$ cat config.mk
export PLATFORM = ihp-sg13g2
export DESIGN_NAME = qos_multicanal
export DESIGN_NICKNAME = d
export VERILOG_FILES = /design/src/rtl/qos_pkg.sv /design/src/rtl/qos_fifo_vc.sv /design/src/rtl/qos_multicanal.sv
export SDC_FILE = /design/constraint.sdc
export NUM_CORES = 1
export LEC_CHECK = 0
export ABC_AREA = 1
export BUFFER_PORTS_ARGS = -buffer_cell sg13g2_buf_4
export CAP_MARGIN = 20
export CORE_AREA = 18 18 395 473
export DETAILED_ROUTE_END_ITERATION = 10
export DIE_AREA = 0 0 413 491
export HOLD_SLACK_MARGIN = 0.06
export PLACE_DENSITY = 0.55
export SYNTH_ARGS = -nofsm -noshare
export SYNTH_HDL_FRONTEND = slang
export SYNTH_SLANG_ARGS = --single-unit
$ cat constraint.sdc
create_clock -name clk -period 3.05 [get_ports clk]
set_clock_uncertainty 0.15 [all_clocks]
set_input_delay 0.305 -clock clk [delete_from_list [all_inputs] [get_ports clk]]
set_output_delay 0.305 -clock clk [all_outputs]
set_load 0.02 [all_outputs]
$ cat src/rtl/qos_pkg.sv
// qos_pkg: shared definitions for the multichannel QoS engine.
//   modo_t    arbitration mode encodings (cfg_modo)
//   estado_t  engine FSM states
//   wrap_add  modular index helper for cyclic searches (non-power-of-2 safe)
package qos_pkg;

  localparam int unsigned MODO_W = 2;

  typedef enum logic [MODO_W-1:0] {
    MODO_RR   = 2'd0,
    MODO_WRR  = 2'd1,
    MODO_TBL  = 2'd2,
    MODO_PRIO = 2'd3
  } modo_t;

  typedef enum logic {
    CONFIG = 1'b0,
    ACTIVE = 1'b1
  } estado_t;

  // base < n and off < n, so a single conditional subtract is enough
  function automatic int unsigned wrap_add(int unsigned base, int unsigned off, int unsigned n);
    int unsigned s;
    s = base + off;
    return (s >= n) ? s - n : s;
  endfunction

endpackage

$ cat src/rtl/qos_fifo_vc.sv
// qos_fifo_vc: single virtual-channel FIFO.
//   clk, rst      clock, synchronous active-high reset
//   push, din     write request (caller guarantees !full)
//   pop           read request (caller guarantees !empty)
//   head          word at the read pointer (combinational)
//   count         occupancy 0..FIFO_DEPTH
//   full, empty   occupancy flags
module qos_fifo_vc
  import qos_pkg::*;
#(
  parameter  int unsigned DATA_W     = 8,
  parameter  int unsigned FIFO_DEPTH = 16,
  localparam int unsigned PTR_W      = $clog2(FIFO_DEPTH),
  localparam int unsigned CNT_W      = $clog2(FIFO_DEPTH + 1)
) (
  input  logic              clk,
  input  logic              rst,
  input  logic              push,
  input  logic              pop,
  input  logic [DATA_W-1:0] din,
  output logic [DATA_W-1:0] head,
  output logic [CNT_W-1:0]  count,
  output logic              full,
  output logic              empty
);

  logic [DATA_W-1:0] mem [FIFO_DEPTH];
  logic [PTR_W-1:0]  wr_ptr;
  logic [PTR_W-1:0]  rd_ptr;

  always_ff @(posedge clk) begin
    if (push) mem[wr_ptr] <= din;
  end

  always_ff @(posedge clk) begin
    if (rst) begin
      wr_ptr <= '0;
      rd_ptr <= '0;
      count  <= '0;
    end else begin
      if (push) wr_ptr <= wr_ptr + 1'b1;
      if (pop)  rd_ptr <= rd_ptr + 1'b1;
      count <= count + CNT_W'(push) - CNT_W'(pop);
    end
  end

  assign head  = mem[rd_ptr];
  assign full  = (count == CNT_W'(FIFO_DEPTH));
  assign empty = (count == '0);

endmodule

$ cat src/rtl/qos_multicanal.sv
// qos_multicanal: N virtual-channel QoS engine with per-VC pause/continue
// hysteresis, selectable arbitration and a backpressured registered egress.
//   clk, rst, enb          clock, sync active-high reset, global enable (0 freezes)
//   iniciar                CONFIG->ACTIVE, latches all cfg_* inputs
//   push_vld/vc_id/data_word  ingress word
//   out_rdy                egress ready
//   cfg_umbral_max/min     pause / continue thresholds
//   cfg_modo               0 RR, 1 WRR, 2 table, 3 strict priority
//   cfg_pesos              per-VC weights (WRR)
//   cfg_tbl_vc/cfg_tbl_peso  arbitration table (queue, weight) entries
//   error_full             pulse: push to a full queue was dropped
//   pausa / continuar      level pause flag / pulse on release
//   idle                   ACTIVE, all queues empty and no word held
//   data_out / out_vld     egress word
// Optional feature: define QOS_STRICT_PRIO_EN to give cfg_modo=3 strict
// lowest-index priority; otherwise mode 3 arbitrates as round-robin.
module qos_multicanal
  import qos_pkg::*;
#(
  parameter  int unsigned NUM_VC     = 4,
  parameter  int unsigned DATA_W     = 8,
  parameter  int unsigned FIFO_DEPTH = 16,
  parameter  int unsigned MAX_WEIGHT = 64,
  parameter  int unsigned TABLE_SIZE = 8,
  localparam int unsigned VC_W       = $clog2(NUM_VC),
  localparam int unsigned CNT_W      = $clog2(FIFO_DEPTH + 1),
  localparam int unsigned WGT_W      = $clog2(MAX_WEIGHT),
  localparam int unsigned TBL_W      = $clog2(TABLE_SIZE)
) (
  input  logic                        clk,
  input  logic                        rst,
  input  logic                        enb,
  input  logic                        iniciar,
  input  logic                        push_vld,
  input  logic [VC_W-1:0]             vc_id,
  input  logic [DATA_W-1:0]           data_word,
  input  logic                        out_rdy,
  input  logic [CNT_W-1:0]            cfg_umbral_max,
  input  logic [CNT_W-1:0]            cfg_umbral_min,
  input  logic [MODO_W-1:0]           cfg_modo,
  input  logic [NUM_VC*WGT_W-1:0]     cfg_pesos,
  input  logic [TABLE_SIZE*VC_W-1:0]  cfg_tbl_vc,
  input  logic [TABLE_SIZE*WGT_W-1:0] cfg_tbl_peso,
  output logic [NUM_VC-1:0]           error_full,
  output logic [NUM_VC-1:0]           pausa,
  output logic [NUM_VC-1:0]           continuar,
  output logic                        idle,
  output logic [DATA_W-1:0]           data_out,
  output logic                        out_vld
);

  estado_t                     estado;
  modo_t                       modo;
  logic [CNT_W-1:0]            umbral_max, umbral_min;
  logic [NUM_VC*WGT_W-1:0]     pesos;
  logic [TABLE_SIZE*VC_W-1:0]  tbl_vc;
  logic [TABLE_SIZE*WGT_W-1:0] tbl_peso;

  // Arbitration state: rr_ptr/tbl_ptr point one past the last selection
  logic [VC_W-1:0]  rr_ptr, cur_vc;
  logic [WGT_W-1:0] credit;
  logic [TBL_W-1:0] tbl_ptr;

  logic [NUM_VC-1:0] fifo_push, fifo_pop, fifo_full, fifo_empty;
  logic [DATA_W-1:0] fifo_head  [NUM_VC];
  logic [CNT_W-1:0]  fifo_count [NUM_VC];
  logic [CNT_W-1:0]  count_next [NUM_VC];

  for (genvar v = 0; v < NUM_VC; v++) begin : g_vc
    qos_fifo_vc #(.DATA_W(DATA_W), .FIFO_DEPTH(FIFO_DEPTH)) u_fifo (
      .clk   (clk),
      .rst   (rst),
      .push  (fifo_push[v]),
      .pop   (fifo_pop[v]),
      .din   (data_word),
      .head  (fifo_head[v]),
      .count (fifo_count[v]),
      .full  (fifo_full[v]),
      .empty (fifo_empty[v])
    );
  end

  logic activo, pop_slot, push_ok, push_drop;
  assign activo    = enb && (estado == ACTIVE);
  assign pop_slot  = activo && (!out_vld || out_rdy);
  assign push_ok   = activo && push_vld && !fifo_full[vc_id];
  assign push_drop = activo && push_vld &&  fifo_full[vc_id];

  logic             rr_hit, tbl_hit, gnt_vld;
  logic [VC_W-1:0]  rr_vc, tbl_sel_vc, gnt_vc, ent_vc, nxt_rr_ptr, nxt_cur_vc;
  logic [TBL_W-1:0] tbl_ent, nxt_tbl_ptr;
  logic [WGT_W-1:0] w_sel, nxt_credit;
  int unsigned      idx;

  always_comb begin
    idx        = 0;
    ent_vc     = '0;
    rr_hit     = 1'b0;
    rr_vc      = '0;
    tbl_hit    = 1'b0;
    tbl_ent    = '0;
    tbl_sel_vc = '0;
    w_sel      = '0;
    gnt_vld    = 1'b0;
    gnt_vc     = '0;
    nxt_rr_ptr = rr_ptr;
    nxt_cur_vc = cur_vc;
    nxt_credit = credit;
    nxt_tbl_ptr = tbl_ptr;

    // First non-empty queue cyclically from rr_ptr (RR and WRR reselection)
    for (int unsigned i = 0; i < NUM_VC; i++) begin
      idx = wrap_add(32'(rr_ptr), i, NUM_VC);
      if (!rr_hit && !fifo_empty[VC_W'(idx)]) begin
        rr_hit = 1'b1;
        rr_vc  = VC_W'(idx);
      end
    end

    // First table entry from tbl_ptr whose queue has data; empty entries skipped
    for (int unsigned k = 0; k < TABLE_SIZE; k++) begin
      idx    = wrap_add(32'(tbl_ptr), k, TABLE_SIZE);
      ent_vc = tbl_vc[idx*VC_W +: VC_W];
      if (!tbl_hit && (32'(ent_vc) < NUM_VC) && !fifo_empty[ent_vc]) begin
        tbl_hit    = 1'b1;
        tbl_ent    = TBL_W'(idx);
        tbl_sel_vc = ent_vc;
      end
    end

    case (modo)
      MODO_WRR: begin
        if ((credit != '0) && !fifo_empty[cur_vc]) begin
          gnt_vld    = 1'b1;
          gnt_vc     = cur_vc;
          nxt_credit = credit - 1'b1;
        end else if (rr_hit) begin
          gnt_vld    = 1'b1;
          gnt_vc     = rr_vc;
          nxt_cur_vc = rr_vc;
          nxt_rr_ptr = VC_W'(wrap_add(32'(rr_vc), 1, NUM_VC));
          w_sel      = pesos[32'(rr_vc)*WGT_W +: WGT_W];
          nxt_credit = (w_sel == '0) ? '0 : w_sel - 1'b1;
        end
      end
      MODO_TBL: begin
        if ((credit != '0) && !fifo_empty[cur_vc]) begin
          gnt_vld    = 1'b1;
          gnt_vc     = cur_vc;
          nxt_credit = credit - 1'b1;
        end else if (tbl_hit) begin
          gnt_vld     = 1'b1;
          gnt_vc      = tbl_sel_vc;
          nxt_cur_vc  = tbl_sel_vc;
          nxt_tbl_ptr = TBL_W'(wrap_add(32'(tbl_ent), 1, TABLE_SIZE));
          w_sel       = tbl_peso[32'(tbl_ent)*WGT_W +: WGT_W];
          nxt_credit  = (w_sel == '0) ? '0 : w_sel - 1'b1;
        end
      end
`ifdef QOS_STRICT_PRIO_EN
      MODO_PRIO: begin
        // descending scan so the lowest non-empty index is the final winner
        for (int unsigned i = NUM_VC; i > 0; i--) begin
          if (!fifo_empty[VC_W'(i-1)]) begin
            gnt_vld = 1'b1;
            gnt_vc  = VC_W'(i-1);
          end
        end
      end
`endif
      default: begin
        if (rr_hit) begin
          gnt_vld    = 1'b1;
          gnt_vc     = rr_vc;
          nxt_rr_ptr = VC_W'(wrap_add(32'(rr_vc), 1, NUM_VC));
        end
      end
    endcase
  end

  always_comb begin
    for (int unsigned v = 0; v < NUM_VC; v++) begin
      fifo_push[v]  = push_ok && (vc_id == VC_W'(v));
      fifo_pop[v]   = pop_slot && gnt_vld && (gnt_vc == VC_W'(v));
      count_next[v] = fifo_count[v] + CNT_W'(fifo_push[v]) - CNT_W'(fifo_pop[v]);
    end
  end

  always_ff @(posedge clk) begin
    if (rst) begin
      estado     <= CONFIG;
      modo       <= MODO_RR;
      umbral_max <= '0;
      umbral_min <= '0;
      pesos      <= '0;
      tbl_vc     <= '0;
      tbl_peso   <= '0;
      rr_ptr     <= '0;
      cur_vc     <= '0;
      credit     <= '0;
      tbl_ptr    <= '0;
      data_out   <= '0;
      out_vld    <= 1'b0;
      error_full <= '0;
      pausa      <= '0;
      continuar  <= '0;
    end else begin
      // Pulses last one cycle; levels and queue state hold while enb=0.
      // A pending release is re-evaluated from the frozen state once enb returns.
      error_full <= '0;
      continuar  <= '0;
      if (enb) begin
        case (estado)
          CONFIG: begin
            if (iniciar) begin
              estado     <= ACTIVE;
              modo       <= modo_t'(cfg_modo);
              umbral_max <= cfg_umbral_max;
              umbral_min <= cfg_umbral_min;
              pesos      <= cfg_pesos;
              tbl_vc     <= cfg_tbl_vc;
              tbl_peso   <= cfg_tbl_peso;
            end
          end
          ACTIVE: begin
            if (pop_slot) begin
              out_vld <= gnt_vld;
              if (gnt_vld) begin
                data_out <= fifo_head[gnt_vc];
                rr_ptr   <= nxt_rr_ptr;
                cur_vc   <= nxt_cur_vc;
                credit   <= nxt_credit;
                tbl_ptr  <= nxt_tbl_ptr;
              end
            end
            for (int unsigned v = 0; v < NUM_VC; v++) begin
              if (push_drop && (vc_id == VC_W'(v))) error_full[v] <= 1'b1;
              if (pausa[v] && (count_next[v] <= umbral_min)) begin
                pausa[v]     <= 1'b0;
                continuar[v] <= 1'b1;
              end else if (count_next[v] >= umbral_max) begin
                pausa[v] <= 1'b1;
              end
            end
          end
          default: estado <= CONFIG;
        endcase
      end
    end
  end

  assign idle = (estado == ACTIVE) && (&fifo_empty) && !out_vld;

endmodule

Yosys cells after proc, flatten, opt, wreduce, memory -nomap -nowiden
Memories as Yosys holds them, arrays and structs flattened. A register that Yosys moved wholly into a read port is not among the register bits.
Index checks and enable logic that the tools add are counted.
{ "classes": {"mux": 136, "n_shift": 10, "div": 0, "n_eq_ne": 18, "multipliers": 2, "reduce_logical": 84, "magnitude_cmp": 37, "bitwise": 5, "n_addsub": 45} }
{ "ops": {"columns": ["cell", "n"], "rows": [
  ["16-bit by 33-bit indexed part select with 2-bit output", 8],
  ["31-bit 2-to-1 mux", 8],
  ["1-bit 2-to-1 mux", 56],
  ["2-bit 2-to-1 mux", 27],
  ["48-bit by 7-bit indexed part select with 6-bit output", 1],
  ["2-bit by 3-bit < comparator with 1-bit output, second input constant", 14],
  ["6-bit 2-to-1 mux", 6],
  ["1-bit logical AND", 35],
  ["4-bit by 4-bit subtractor with 5-bit output, second input constant", 7],
  ["4-bit by 1-bit adder with 4-bit output, second input constant", 8],
  ["4-bit >= comparator, second input constant", 8],
  ["4-bit 2-to-1 mux", 8],
  ["1-bit binary-select mux with 2-bit select", 14],
  ["3-bit 2-to-1 mux", 9],
  ["24-bit by 6-bit indexed part select with 6-bit output", 1],
  ["1-bit zero test", 21],
  ["5-bit by 1-bit adder with 5-bit output", 4],
  ["5-bit == test, second input constant", 4],
  ["5-bit >= comparator", 4],
  ["5-bit less-or-equal comparator", 4],
  ["5-bit zero test", 4],
  ["5-bit by 1-bit subtractor with 5-bit output", 4],
  ["3-bit AND reduction", 6],
  ["6-bit by 1-bit subtractor with 6-bit output, second input constant", 3],
  ["other kinds (34)", 73]
]} }
{ "word_totals": {"input_bits": 116, "mem_count": 4, "mem_bits_ro": 0, "latchBits": 0, "ramBits": 512, "out_inout_bits": 22, "word_cells": 372, "reg_bits": 187} }
{ "memory_table": {"columns": ["memory", "words", "word_bits", "read_ports", "rd_clocked_by_memory_dff", "write_ports", "line_no", "source"], "rows": [
  ["g_vc[0].u_fifo.mem", 16, 8, 1, 1, 1, "qos_fifo_vc.sv:27", "logic [DATA_W-1:0] mem [FIFO_DEPTH];"],
  ["g_vc[1].u_fifo.mem", 16, 8, 1, 1, 1, "qos_fifo_vc.sv:27", null],
  ["g_vc[2].u_fifo.mem", 16, 8, 1, 1, 1, "qos_fifo_vc.sv:27", null],
  ["g_vc[3].u_fifo.mem", 16, 8, 1, 1, 1, "qos_fifo_vc.sv:27", null]
]} }

Logic depth before layout (Yosys ltp)
Gate-level depths: netlist of the first run.
{ "depth": {"ltp_word": 37, "mapped_depth": 42, "ltp_nobuf": 39} }

Cells and area by module
A second synthesis of the first run with hierarchy kept.
{ "hier_totals": {"cells_unflattened": 4691, "area_unflattened_um2": 69046.0} }
{ "by_module_without_submodules": {"columns": ["module", "seq_area_each_um2", "cells_per_inst", "n_inst", "area_per_inst_um2"], "rows": [
  ["qos_multicanal", 6613.5, 1419, 1, 17484.4],
  ["qos_fifo_vc at g_vc[0].u_fifo", 7103.4, 822, 1, 12914.9],
  ["qos_fifo_vc at g_vc[2].u_fifo", 7103.4, 815, 1, 12911.3],
  ["qos_fifo_vc at g_vc[1].u_fifo", 7103.4, 820, 1, 12869.5],
  ["qos_fifo_vc at g_vc[3].u_fifo", 7103.4, 815, 1, 12865.9]
]} }

Worst setup path after synthesis of the first run
No wires, ideal clock.
{ "synth_path": {"path_type": "register to register", "start": "register tbl_ptr[0]", "end": "register pausa[1]", "t_arrival_ns": 2.612, "stages_incl_launch_ff": 36, "period_less_slack_ns": 2.883, "n_path_buf": 4, "slack_ns": 0.167, "path_cell_list": "dfrbpq_1 > buf_16 > xor2_1 > buf_8 > nor2_1 > nand2b_2 > o21ai_1 > nand3_1 > nand2_2 > nand3_1 > a21oi_2 > nand3_1 > nor2_2 > nor2_1 > nand2_2 > nand2_2 > nand2_2 > buf_8 > nand2_2 > nor2_2 > nand2_2 > buf_4 > nand2_1 > nand2_2 > nand2_2 > nand2_1 > nand2_2 > nand2_2 > inv_2 > nand2_2 > nand2_1 > nand3_1 > nand2_2 > nand2_2 > nand2_2 > a21oi_2"} }
{ "synth_between": {"elab_chain_len": 37} }
{ "synth_lines": {"columns": ["element", "line_no", "source"], "rows": [
  ["start: declaration", "qos_multicanal.sv:62", "logic [TBL_W-1:0] tbl_ptr;"],
  ["start signal: assignment", "qos_multicanal.sv:233", "tbl_ptr <= nxt_tbl_ptr;"],
  ["3-bit by 1-bit adder with 4-bit output", "qos_pkg.sv:24", "s = base + off;"],
  ["4-bit by 4-bit subtractor with 5-bit output / 4-bit >= comparator (equally long branches)", "qos_pkg.sv:25", "return (s >= n) ? s - n : s;"],
  ["31-bit 2-to-1 mux", "qos_pkg.sv:25", null],
  ["16-bit by 33-bit indexed part select with 2-bit output", "qos_multicanal.sv:123", "ent_vc = tbl_vc[idx*VC_W +: VC_W];"],
  ["1-bit binary-select mux with 2-bit select", "qos_multicanal.sv:124", "if (!tbl_hit && (32'(ent_vc) < NUM_VC) && !fifo_empty[ent_vc]) begin"],
  ["1-bit 2-to-1 mux (not written as such)", "qos_multicanal.sv:124", null],
  ["1-bit zero test", "qos_multicanal.sv:124", null],
  ["1-bit logical AND", "qos_multicanal.sv:124", null],
  ["[21 not listed]", null, null],
  ["2-bit one-hot mux with 2 select lines / 1-bit one-hot mux with 2 select lines (equally long branches)", "qos_multicanal.sv:131", "case (modo)"],
  ["2-bit by 1-bit == test with 1-bit output / 1-bit logical AND (equally long branches)", "qos_multicanal.sv:184", "fifo_pop[v] = pop_slot && gnt_vld && (gnt_vc == VC_W'(v));"],
  ["1-bit logical AND *", "qos_multicanal.sv:184", null],
  ["5-bit by 1-bit subtractor with 5-bit output *", "qos_multicanal.sv:185", "count_next[v] = fifo_count[v] + CNT_W'(fifo_push[v]) - CNT_W'(fifo_pop[v]);"],
  ["5-bit less-or-equal comparator", "qos_multicanal.sv:238", "if (pausa[v] && (count_next[v] <= umbral_min)) begin"],
  ["1-bit logical AND", "qos_multicanal.sv:238", null],
  ["2-bit nonzero test (no source line)", null, null],
  ["3-bit AND reduction (no source line)", null, null],
  ["end signal: assignment", "qos_multicanal.sv:205", "pausa <= '0;"],
  ["end signal: indexed assignment", "qos_multicanal.sv:239", "pausa[v] <= 1'b0;"],
  ["end signal: indexed assignment", "qos_multicanal.sv:242", "pausa[v] <= 1'b1;"],
  ["end: declaration", "qos_multicanal.sv:45", "output logic [NUM_VC-1:0] pausa,"]
]} }
Every way passes the cells marked *; elsewhere a longest branch is shown, timed or not. The select of a mux whose other input is x is not followed.
A chain may end at the register's enable or synchronous reset.

Worst setup path after layout of the first run
{ "layout_path": {"start": "register tbl_ptr[0]", "end": "register pausa[0]"} }
{ "layout_between": {"elab_chain_len": 37} }
{ "layout_lines": {"columns": ["element", "line_no"], "rows": [
  ["3-bit by 1-bit adder with 4-bit output", "qos_pkg.sv:24"],
  ["4-bit by 4-bit subtractor with 5-bit output / 4-bit >= comparator (equally long branches)", "qos_pkg.sv:25"],
  ["31-bit 2-to-1 mux", "qos_pkg.sv:25"],
  ["16-bit by 33-bit indexed part select with 2-bit output", "qos_multicanal.sv:123"],
  ["1-bit binary-select mux with 2-bit select", "qos_multicanal.sv:124"],
  ["1-bit 2-to-1 mux (not written as such)", "qos_multicanal.sv:124"],
  ["1-bit zero test", "qos_multicanal.sv:124"],
  ["1-bit logical AND", "qos_multicanal.sv:124"],
  ["[21 not listed]", null],
  ["2-bit one-hot mux with 2 select lines / 1-bit one-hot mux with 2 select lines (equally long branches)", "qos_multicanal.sv:131"],
  ["2-bit zero test / 1-bit logical AND (equally long branches)", "qos_multicanal.sv:184"],
  ["1-bit logical AND *", "qos_multicanal.sv:184"],
  ["5-bit by 1-bit subtractor with 5-bit output *", "qos_multicanal.sv:185"],
  ["5-bit less-or-equal comparator", "qos_multicanal.sv:238"],
  ["1-bit logical AND", "qos_multicanal.sv:238"],
  ["2-bit nonzero test (no source line)", null],
  ["3-bit AND reduction (no source line)", null]
]} }
Marks and branches as above.

==> results of run 1 <==
-- path summary, 6_finish.rpt --
kind / start / to
setup / recovery: tbl_ptr[0] / pausa[0]
hold / removal: cfg_tbl_peso[40] / tbl_peso[40]
setup reg to reg: tbl_ptr[0] / pausa[0]
hold reg to reg: g_vc[0].u_fifo.rd_ptr[3] / g_vc[0].u_fifo.rd_ptr[3]
-- synthesized netlist by cell type --
| cell | number | area, sq um |
|---|---|---|
| sg13g2_nand4_1 | 16 | 174 |
| sg13g2_xor2_1 | 2 | 29.0 |
| sg13g2_nand3_1 | 313 | 2840 |
| sg13g2_or2_1 | 2 | 18.1 |
| sg13g2_nor2b_2 | 2 | 25.4 |
| sg13g2_nor2b_1 | 20 | 181 |
| sg13g2_dfrbpq_1 | 715 | 35000 |
| sg13g2_a21o_1 | 2 | 25.4 |
| sg13g2_mux2_1 | 18 | 327 |
| sg13g2_nor3_2 | 3 | 49.0 |
| sg13g2_nand2b_2 | 3 | 43.5 |
| sg13g2_a21oi_2 | 13 | 189 |
| sg13g2_a21oi_1 | 440 | 3990 |
| sg13g2_buf_2 | 10 | 90.7 |
| sg13g2_buf_1 | 363 | 2630 |
| sg13g2_nor2_2 | 20 | 218 |
| sg13g2_inv_4 | 7 | 76.2 |
| sg13g2_or4_1 | 1 | 14.5 |
| sg13g2_nor3_1 | 50 | 454 |
| sg13g2_o21ai_1 | 972 | 8820 |
| sg13g2_inv_8 | 1 | 18.1 |
| sg13g2_a22oi_1 | 20 | 217 |
| sg13g2_inv_1 | 447 | 2430 |
| sg13g2_buf_4 | 17 | 247 |
| sg13g2_nand2b_1 | 29 | 263 |
| sg13g2_nor4_1 | 4 | 43.5 |
| sg13g2_nand3b_1 | 3 | 38.1 |
| sg13g2_tiehi | 1 | 7.26 |
| sg13g2_inv_2 | 12 | 87.1 |
| sg13g2_and2_1 | 2 | 18.1 |
| sg13g2_buf_8 | 14 | 330 |
| sg13g2_buf_16 | 3 | 136 |
| sg13g2_nor2_1 | 159 | 1150 |
| sg13g2_nand2_1 | 859 | 6230 |
| sg13g2_xnor2_1 | 17 | 247 |
| sg13g2_a221oi_1 | 9 | 131 |
| sg13g2_nand2_2 | 65 | 708 |
-- worst max-delay path: cells and delay by family, from the launching register on --
family | cells | cell delay, ps
AO/OA/AOI/OAI | 4 | 420
XOR/XNOR | 1 | 170
buffers and inverters | 5 | 490
flip-flops | 1 | 200
AND/OR/NAND/NOR | 22 | 1660
-- per-layer routing --
metal   vias to the layer above  routed length, microns
Metal3                      648                   66200
Metal5                        -                      11
Metal2                    15500                   82300
Metal1                    18100                       -
Metal4                        6                    4650
-- through the flow --
step           std cells  area [sq um]   util  power [mW]  hold WS, ps
5_1_grt             6134         85600  0.502        29.8         68.1
2_1_floorplan       5348         72700      -        17.3          106
3_3_place_gp        5831         77100  0.452        19.5          123
4_1_cts             6115         84800  0.497        28.3         69.2
6_report            6134         85600  0.502        28.6          130
3_5_place_dp        5831         77100  0.452        19.6          129
-- cell type report --
class                   count  area (sq um)
repair buffers           1079         10500
flip-flops and latches    715         35000
tie cells                 715          5190
fillers                 10100         85100
inverters                 467          2690
clock buffers             114          5170
multi-input cells        3044         27100
-- state kept, by name, indices dropped and copies added, names as in the netlist, 5 cells and up, named ones only --
register,cells
g_vc.u_fifo.mem,512
tbl_peso,48
pesos,24
g_vc.u_fifo.count,20
g_vc.u_fifo.rd_ptr,16
g_vc.u_fifo.wr_ptr,16
tbl_vc,16
data_out,8
credit,6
umbral_max,5
umbral_min,5
-- timing repair --
| item | CTS | global route |
|---|---|---|
| setup buffers | 65 | 38 |
| endpoints found under the setup margin | 21 | 67 |
| pin swaps | 54 | 79 |
| resized for setup | 63 | 163 |
| hold endpoints to repair | 104 | 2 |
| hold buffers | 106 | 2 |
-- power by group through the flow --
stage | Combinational, mW | Sequential [mW] | Clock [mW]
2_1_floorplan | 4.03 | 13.3 | 0
3_3_place_gp | 6.19 | 13.3 | 0
3_5_place_dp | 6.23 | 13.3 | 0
4_1_cts | 6.65 | 13.2 | 8.41
5_1_grt | 7.81 | 13.2 | 8.73
6_report | 7.06 | 13.2 | 8.31
-- kinds of logic after synthesis --
family / share of synthesized area
AO/OA/AOI/OAI: 0.198
XOR/XNOR: 0.00408
buffers and inverters: 0.0896
flip-flops: 0.519
multiplexers: 0.00484
other: 0.000107
AND/OR/NAND/NOR: 0.185
==> results.ini, run 1 <==
[run_status]
status = finished, violations left
violations = fanout limit, setup timing

[clock_tree]
cts.sinks = 715
tritoncts_clock_tree = built
clkSlewWorstSetupHoldPaths_ps = 30
clk-insertion-delay-late_ps = 360
clock-root-buffer = sg13g2_buf_16
htree_levels = 4
cts_made_buffers = 107
clock_path_buffers = 3

[pwr]
p_leak_nw = 5730
clock_power_share = 0.291
power.share.sequential = 0.462
peakVddDrop_mv = 8.19
power.internal_mw = 21.5
p_switching_mw = 7.14
cellPowerDensity_mw_per_mm2 = 334
netSwitchingFraction = 0.250
comb_power_share = 0.247

[floorplan]
placement_rows = 120
well_tap_count = 0
die_h_microns = 491
initial_core_util = 0.396
design.die.area_sq_mm = 0.203
design.core.area_sq_mm = 0.171
die_w_microns = 413
io-pin-count = 138

[hold_path]
worst_hold_path_cell_count = 3
class_of_the_tightest_hold_or_removal_check = in2reg

[synth]
synthesis.area_per_instance_sq_um = 14.6
ys_types = 37
seq_area_frac_synth = 0.519
synth_warnings = 1
syn_inst = 4634
synth_seq_cells = 715
post_synth_instance_area_sq_mm = 0.0675

[route]
antenna_left = 0
routed_length_per_placed_instance_microns = 25.0
drc_errors = 0
routed_wl_microns = 153000
firstDrtPassIters = 5
drt_first_iter_violations = 1846
viasPerCell = 5.59
route.vias.total = 34300

[cells_and_area]
fin_nets = 6245
drive_above_1_share = 0.106
antennaDiodeCount = 0
layout_commonest_cell = sg13g2_o21ai_1
layout.cells.most_common_list = 972 x sg13g2_o21ai_1, 778 x sg13g2_nand2_1, 719 x sg13g2_buf_1
synthToLayoutAreaGrowth_pct = 26.8

[global_route]
grt_antenna_before_repair = 0
grt_pass1_vias = 33900
metal3_track_demand_over_resource = 0.152
global_route.usage.total = 0.0955
grt.busiest_layer = Metal2
grt_first_pass_wirelength_microns = 230000
metal4_layer_usage_reported_by_global_route = 0.00164
grt_remaining_overflow = 0
metal2_usage = 0.236
pin_count_of_the_biggest_net_entering_global_routing = 17

[placement]
finalWeightedCongestion = 0.467
place_worst_setup_slack_ps = -196
detailedPlacementHpwl_microns = 119000
numPortBuffers = 137

[sta]
setup-tns-final_ps = -1290
timing_max_transition_violations_final = 0
finalSetupViolCount = 14
worstMarginPinSlew_ps = 429
timing.final.crit_share = 1.05
grt_setup_unrepaired = yes
final_hold_viol_count = 0
min_period_ps = 3190
setup_ws_ps = -144
max_slew_margin = 0.829
maximum_clock_frequency_mhz = 313
drv_fanout = 1

[critical_path]
cp_common_cell = sg13g2_nand2_2
timing.critical_path.from_type = register
path_class = reg2reg
cp.required_ps = 3130
critPathMaxFanout = 4
category_of_the_worst_setup_path_capture_point = register
cpMaxStageDelayCell = sg13g2_dfrbpq_2
setup.reg_to_reg.worst_slack_ps = -140
cp_slowest_stage_delay_ps = 200
reg2regPathDepth = 32
worst-endpoint-arrival_ps = 3280

[job]
cap_viol_max_count = 0

No activity file was read; power rests on OpenSTA's default activity.
==> run 2, diff against run 1 <==
--- a/config.mk
+++ b/config.mk
@@ -8,5 +8,4 @@
 export ABC_AREA = 1
 export BUFFER_PORTS_ARGS = -buffer_cell sg13g2_buf_4
-export CAP_MARGIN = 20
 export CORE_AREA = 18 18 395 473
 export DETAILED_ROUTE_END_ITERATION = 10
==> constraint.sdc (replaced) <==
create_clock -name clk -period 3.05 [get_ports clk]
set_clock_uncertainty 0.15 [all_clocks]
set_input_delay 0.7625 -clock clk [delete_from_list [all_inputs] [get_ports clk]]
set_output_delay 0.7625 -clock clk [all_outputs]
set_load 0.02 [all_outputs]
==> results.ini, run 2 (synthesis gave the netlist of run 1 again) <==
[floorplan]
design.die.area_sq_mm = 0.203  ; unchanged
placement_rows = 120  ; unchanged
well_tap_count = 0  ; unchanged
die_h_microns = 491  ; unchanged
initial_core_util = 0.396  ; unchanged
design.core.area_sq_mm = 0.171  ; unchanged
io-pin-count = 138  ; unchanged
die_w_microns = 413  ; unchanged

[sta]
timing_max_transition_violations_final = 0  ; unchanged
maximum_clock_frequency_mhz = 305  ; was 313 MHz
min_period_ps = 3280  ; was 3190 ps
setup-tns-final_ps = -2800  ; was -1290 ps
final_hold_viol_count = 0  ; unchanged
max_slew_margin = 0.852  ; was 0.829
worstMarginPinSlew_ps = 372  ; was 429 ps
drv_fanout = 1  ; unchanged
grt_setup_unrepaired = yes  ; unchanged
finalSetupViolCount = 22  ; was 14
setup_ws_ps = -228  ; was -144 ps
timing.final.crit_share = 1.07  ; was 1.05

[cells_and_area]
largest_register = g_vc.u_fifo.mem  ; unchanged
fin_nets = 6222  ; was 6245
synthToLayoutAreaGrowth_pct = 25.5  ; was 26.8%
fin_util = 0.497  ; was 0.502
drive_above_1_share = 0.112  ; was 0.106
layout.cells.most_common_list = 972 x sg13g2_o21ai_1, 793 x sg13g2_nand2_1, 747 x sg13g2_buf_1  ; was 972 x sg13g2_o21ai_1, 778 x sg13g2_nand2_1, 719 x sg13g2_buf_1
reg_top3 = g_vc.u_fifo.mem: 512 flops, tbl_peso: 48 flops, pesos: 24 flops  ; unchanged
antennaDiodeCount = 0  ; unchanged
layout_commonest_cell = sg13g2_o21ai_1  ; unchanged
largest_register_ff_count = 512  ; unchanged

[critical_path]
cp_slowest_stage_delay_ps = 200  ; about the same
path_delay_family = simple AND/OR/NAND/NOR gates  ; unchanged
path_class = reg2reg  ; unchanged
cpMaxStageDelayCell = sg13g2_dfrbpq_2  ; unchanged
critPathMaxFanout = 6  ; was 4
cp_common_cell = sg13g2_nand3_1  ; was sg13g2_nand2_2
cp.required_ps = 3140  ; was 3130 ps
category_of_the_worst_setup_path_capture_point = register  ; unchanged
crit_buf_inv = 9  ; was 5
worst-endpoint-arrival_ps = 3370  ; was 3280 ps
timing.critical_path.from_type = register  ; unchanged

[pwr]
p_switching_mw = 7.18  ; was 7.14 mW
peakVddDrop_mv = 14.9  ; was 8.19 mV
finalPower_mw = 28.8  ; was 28.6 mW
cellPowerDensity_mw_per_mm2 = 339  ; was 334 mW/mm^2
comb_power_share = 0.251  ; was 0.247
netSwitchingFraction = 0.250  ; about the same
power.internal_mw = 21.6  ; was 21.5 mW
clock_power_share = 0.289  ; was 0.291
power.share.sequential = 0.460  ; was 0.462
p_leak_nw = 5760  ; was 5730 nW

[run_status]
status = finished, violations left  ; unchanged
violations = fanout limit, setup timing  ; unchanged

[clock_tree]
clkSlewWorstSetupHoldPaths_ps = 30  ; about the same
clock_path_buffers = 3  ; unchanged
cts-hold-fix-buffers = 0  ; was 106
clock-root-buffer = sg13g2_buf_16  ; unchanged
cts_made_buffers = 107  ; unchanged
clk-insertion-delay-late_ps = 350  ; was 360 ps
cts.sinks = 715  ; unchanged
tritoncts_clock_tree = built  ; unchanged
htree_levels = 4  ; unchanged

[route]
drt_first_iter_violations = 1761  ; was 1846
maxUsedRoutingLayer = Metal5  ; unchanged
firstDrtPassIters = 4  ; was 5
antenna_left = 0  ; unchanged
routed_wl_microns = 153000  ; about the same
route.vias.total = 33900  ; was 34300
routed_length_per_placed_instance_microns = 25.1  ; was 25.0 microns
viasPerCell = 5.55  ; was 5.59
metal4RoutedLength_microns = 4910  ; was 4650 microns
drc_errors = 0  ; unchanged
metal2_length_microns = 81500  ; was 82300 microns
route.metal3.wl_microns = 66800  ; was 66200 microns

[global_route]
grt_first_pass_wirelength_microns = 231000  ; was 230000 microns
grt_antenna_before_repair = 0  ; unchanged
grt_remaining_overflow = 0  ; unchanged
grt_pass1_vias = 33900  ; about the same
global_route.usage.total = 0.0960  ; was 0.0955
pin_count_of_the_biggest_net_entering_global_routing = 17  ; unchanged

[hold_path]
class_of_the_tightest_hold_or_removal_check = reg2reg  ; was in2reg

[placement]
numPortBuffers = 137  ; unchanged
finalWeightedCongestion = 0.496  ; was 0.467
detailedPlacementHpwl_microns = 120000  ; was 119000 microns

[job]
cap_viol_max_count = 0  ; unchanged

-- run 2: layout make-up --
class                   count  area [sq um]
clock buffers             114          5170
flip-flops and latches    715         35000
tie cells                 715          5190
fillers                 10200         85900
multi-input cells        3044         26900
inverters                 467          2680
repair buffers           1056          9750
-- run 2: power groups by stage --
| stage | Sequential, mW | Combinational, mW | Clock [mW] |
|---|---|---|---|
| 2_1_floorplan | 13.3 | 4.03 | 0 |
| 3_3_place_gp | 13.3 | 6.26 | 0 |
| 3_5_place_dp | 13.3 | 6.30 | 0 |
| 4_1_cts | 13.2 | 6.66 | 8.43 |
| 5_1_grt | 13.2 | 7.97 | 8.76 |
| 6_report | 13.2 | 7.22 | 8.32 |
-- run 2: repair_timing --
| item | CTS | global route |
|---|---|---|
| pin swaps | 57 | 99 |
| endpoints found under the setup margin | 16 | 71 |
| resized for setup | 55 | 170 |
| gates cloned | 0 | 0 |
| setup buffers | 84 | 71 |
-- run 2: layer usage --
layer   track usage  up-vias
Metal5            0        -
Metal1            -    18100
Metal4      0.00213        4
Metal2        0.235    15200
Metal3        0.155      610
-- run 2: worst paths after layout --
| kind | startpoint | to | slack (ps) | depth (start not counted) |
|---|---|---|---|---|
| setup / recovery | tbl_ptr[0] | pausa[3] | -230 | 33 |
| hold / removal | g_vc[0].u_fifo.rd_ptr[3] | register | 130 | 1 |
| setup reg to reg | tbl_ptr[0] | pausa[3] | -230 | 33 |
| hold reg to reg | g_vc[0].u_fifo.rd_ptr[3] | register | 130 | 1 |
-- run 2: stage by stage --
step | std cells | area (sq um) | setup WS (ps) | hold WS, ps
after floorplan | 5348 | 72700 | 167 | 106
after global placement | 5895 | 77800 | -119 | 119
after detailed placement | 5895 | 77800 | -181 | 130
after CTS | 6091 | 83900 | -87.1 | 126
after global routing | 6111 | 84800 | -475 | 148
final | 6111 | 84800 | -228 | 133
==> run 3, diff against run 2 <==
- ABC_AREA: 1 -> unset
- CORE_AREA: 18 18 395 473 -> 18 18 394 472
- DIE_AREA: 0 0 413 491 -> 0 0 412 490
==> results.ini, run 3 <==
[critical_path]
cp_common_cell = sg13g2_mux2_1  ; was sg13g2_nand3_1
crit_buf_inv = 6  ; was 9
reg2regPathDepth = 21  ; was 33
cp_slowest_stage_delay_ps = 260  ; was 200 ps
critPathMaxFanout = 8  ; was 6
setup.reg_to_reg.worst_slack_ps = -330  ; was -230 ps
path_class = reg2reg  ; unchanged
category_of_the_worst_setup_path_capture_point = register  ; unchanged
timing.critical_path.from_type = register  ; unchanged
path_delay_family = multiplexers  ; was simple AND/OR/NAND/NOR gates
timing.critical_path.depth = 21  ; was 33
cp.required_ps = 3130  ; was 3140 ps
worst-endpoint-arrival_ps = 3460  ; was 3370 ps
critical_path.cell_chain = buf_8, mux2_1, mux4_1, mux2_1, nand3_1, nand4_1, buf_2, nor4_2, a22oi_1, a22oi_1, buf_8, buf_16, mux2_1, mux4_1, nor4_2, buf_2, inv_1, o21ai_1, nand4_1, o21ai_1, nor2_1
cpMaxStageDelayCell = sg13g2_mux4_1  ; was sg13g2_dfrbpq_2

[clock_tree]
clk-insertion-delay-late_ps = 350  ; about the same
clkSlewWorstSetupHoldPaths_ps = 20  ; was 30 ps
tritoncts_clock_tree = built  ; unchanged
clock-root-buffer = sg13g2_buf_16  ; unchanged
clock_path_buffers = 3  ; unchanged
cts-hold-fix-buffers = 0  ; unchanged
htree_levels = 4  ; unchanged
cts.sinks = 715  ; unchanged
cts_made_buffers = 107  ; unchanged

[route]
firstDrtPassIters = 5  ; was 4
viasPerCell = 5.88  ; was 5.55
routed_wl_microns = 137000  ; was 153000 microns
drt_first_iter_violations = 1220  ; was 1761
drc_errors = 0  ; unchanged
routed_length_per_placed_instance_microns = 31.5  ; was 25.1 microns
route.vias.total = 25500  ; was 33900
antenna_left = 0  ; unchanged

[global_route]
metal3_track_demand_over_resource = 0.136  ; was 0.155
grt.busiest_layer = Metal2  ; unchanged
metal2_usage = 0.217  ; was 0.235
global_route.usage.total = 0.0864  ; was 0.0960
grt_first_pass_wirelength_microns = 202000  ; was 231000 microns
grt_antenna_before_repair = 1  ; was 0
grt_remaining_overflow = 0  ; unchanged
metal4_layer_usage_reported_by_global_route = 0.000246  ; was 0.00213
pin_count_of_the_biggest_net_entering_global_routing = 17  ; unchanged
grt_pass1_vias = 26700  ; was 33900

[sta]
min_period_ps = 3380  ; was 3280 ps
hold_ws_ps = 145  ; was 133 ps
max_slew_margin = 0.788  ; was 0.852
timing.final.crit_share = 1.11  ; was 1.07
timing_max_transition_violations_final = 0  ; unchanged
final_hold_viol_count = 0  ; unchanged
grt_setup_unrepaired = yes  ; unchanged
finalSetupViolCount = 22  ; unchanged
maximum_clock_frequency_mhz = 296  ; was 305 MHz
setup_ws_ps = -326  ; was -228 ps
drv_fanout = 1  ; unchanged
worstMarginPinSlew_ps = 532  ; was 372 ps

[synth]
ys_top_cells_by_area = sg13g2_dfrbpq_1 52%, sg13g2_mux2_1 16%, sg13g2_mux4_1 11%  ; was sg13g2_dfrbpq_1 52%, sg13g2_o21ai_1 13%, sg13g2_nand2_1 9.2%
ys_dominant_reg_cell = sg13g2_dfrbpq_1  ; unchanged
synth_commonest_cells = 715 x sg13g2_dfrbpq_1, 585 x sg13g2_mux2_1, 345 x sg13g2_nand2_1  ; was 972 x sg13g2_o21ai_1, 859 x sg13g2_nand2_1, 715 x sg13g2_dfrbpq_1
syn_inst = 3055  ; was 4634
synth_warnings = 1  ; unchanged
post_synth_instance_area_sq_mm = 0.0674  ; was 0.0675 sq mm
yosys.area.top_type_share = 0.520  ; was 0.519
synthDominantAreaCellType = sg13g2_dfrbpq_1  ; unchanged
seq_area_frac_synth = 0.520  ; was 0.519
ys_types = 41  ; was 37
synth_seq_cells = 715  ; unchanged
post-synth-top-count-cell = sg13g2_dfrbpq_1  ; was sg13g2_o21ai_1
synthesis.area_per_instance_sq_um = 22.1  ; was 14.6 sq um

[pwr]
comb_power_share = 0.083  ; was 0.251
p_switching_mw = 3.83  ; was 7.18 mW
power.internal_mw = 19.3  ; was 21.6 mW
cellPowerDensity_mw_per_mm2 = 280  ; was 339 mW/mm^2
power.share.sequential = 0.560  ; was 0.460
netSwitchingFraction = 0.165  ; was 0.250
clock_power_share = 0.357  ; was 0.289
peakVddDrop_mv = 4.51  ; was 14.9 mV
p_leak_nw = 5900  ; was 5760 nW

[hold_path]
class_of_the_tightest_hold_or_removal_check = reg2reg  ; unchanged
worst_hold_path_cell_count = 2  ; was 1

[cells_and_area]
n_fill_cell = 9369  ; was 10200
drive_above_1_share = 0.115  ; was 0.112
antennaDiodeCount = 0  ; unchanged
synthToLayoutAreaGrowth_pct = 22.7  ; was 25.5%
layout_commonest_cell = sg13g2_tiehi  ; was sg13g2_o21ai_1
fin_nets = 4450  ; was 6222
reg_top3 = g_vc.u_fifo.mem: 512 flops, tbl_peso: 48 flops, pesos: 24 flops  ; unchanged
fin_util = 0.490  ; was 0.497
largest_register_ff_count = 512  ; unchanged
largest_register = g_vc.u_fifo.mem  ; unchanged
stdcell_area_sq_mm = 0.0827  ; was 0.0848 sq mm
stdcell_count = 4339  ; was 6111
layout.cells.most_common_list = 715 x sg13g2_tiehi, 712 x sg13g2_dfrbpq_1, 582 x sg13g2_mux2_1  ; was 972 x sg13g2_o21ai_1, 793 x sg13g2_nand2_1, 747 x sg13g2_buf_1

[placement]
placedInstanceArea_sq_mm = 0.0763  ; was 0.0778 sq mm
dpl.cell_count = 4149  ; was 5895
detailedPlacementHpwl_microns = 105000  ; was 120000 microns
finalWeightedCongestion = 0.504  ; was 0.496
numPortBuffers = 137  ; unchanged

[floorplan]
placement_rows = 119  ; was 120
design.core.area_sq_mm = 0.169  ; was 0.171 sq mm
initial_core_util = 0.399  ; was 0.396
die_h_microns = 490  ; was 491 microns
well_tap_count = 0  ; unchanged
design.die.area_sq_mm = 0.202  ; was 0.203 sq mm
io-pin-count = 138  ; unchanged
die_w_microns = 412  ; was 413 microns

[job]
cap_viol_max_count = 0  ; unchanged

[run_status]
status = finished, violations left  ; unchanged
violations = fanout limit, setup timing  ; unchanged

[run 3: worst min-delay path, stage by stage (launching register included)]
cell,delay (ps)
sg13g2_dfrbpq_1,170
sg13g2_nand2_1,40
sg13g2_a21oi_1,50
[run 3: kinds of logic after synthesis]
kind of cell | share of synthesized area
compound gates | 0.0437
xor+xnor | 0.0142
buf+inv | 0.0520
flops | 0.520
mux | 0.270
other cells | 0.000108
simple gates | 0.0997
[run 3: path summary, 6_finish.rpt]
kind | endpoint | startpoint
max | credit[5] | tbl_ptr[1]
min | umbral_min[1] | umbral_min[1]
max reg2reg | credit[5] | tbl_ptr[1]
min reg2reg | umbral_min[1] | umbral_min[1]
[run 3: cell type report]
cell class,count,area (sq um),share of cell area
flip-flops and latches,715,35000,0.424
multi-input cells,1935,29100,0.352
repair buffers,824,7990,0.0966
tie cells,715,5190,0.0628
clock buffers,114,5170,0.0626
inverters,36,207,0.00250
[run 3: through the flow]
stage	total power, mW	setup slack [ps]	setup TNS [ps]
6_report	23.2	-326	-3680
5_1_grt	23.8	-542	-9620
4_1_cts	23.2	-252	-2660
3_5_place_dp	14.9	-299	-4450
3_3_place_gp	14.9	-296	-4260
2_1_floorplan	14.2	-62.7	-79.8
[run 3: what timing repair did]
action                                  4_1_cts  5_1_grt
gates resized for setup                      42       78
setup buffers                                48       47
endpoints found under the setup margin       34       55
pin swaps                                    53       72
[run 3: routing by layer]
metal   routed length (microns)  vias to the layer above
Metal5                       18                        -
Metal2                    75200                    11600
Metal3                    58700                      375
Metal1                        -                    13500
Metal4                     2870                        4
[run 3: power groups by stage]
stage	registers, mW	logic, mW	clock network [mW]
finish	13.0	1.92	8.27
global route	13.0	2.08	8.73
CTS	13.0	1.88	8.37
detailed placement	13.1	1.78	0
global placement	13.1	1.78	0
floorplan	13.1	1.16	0
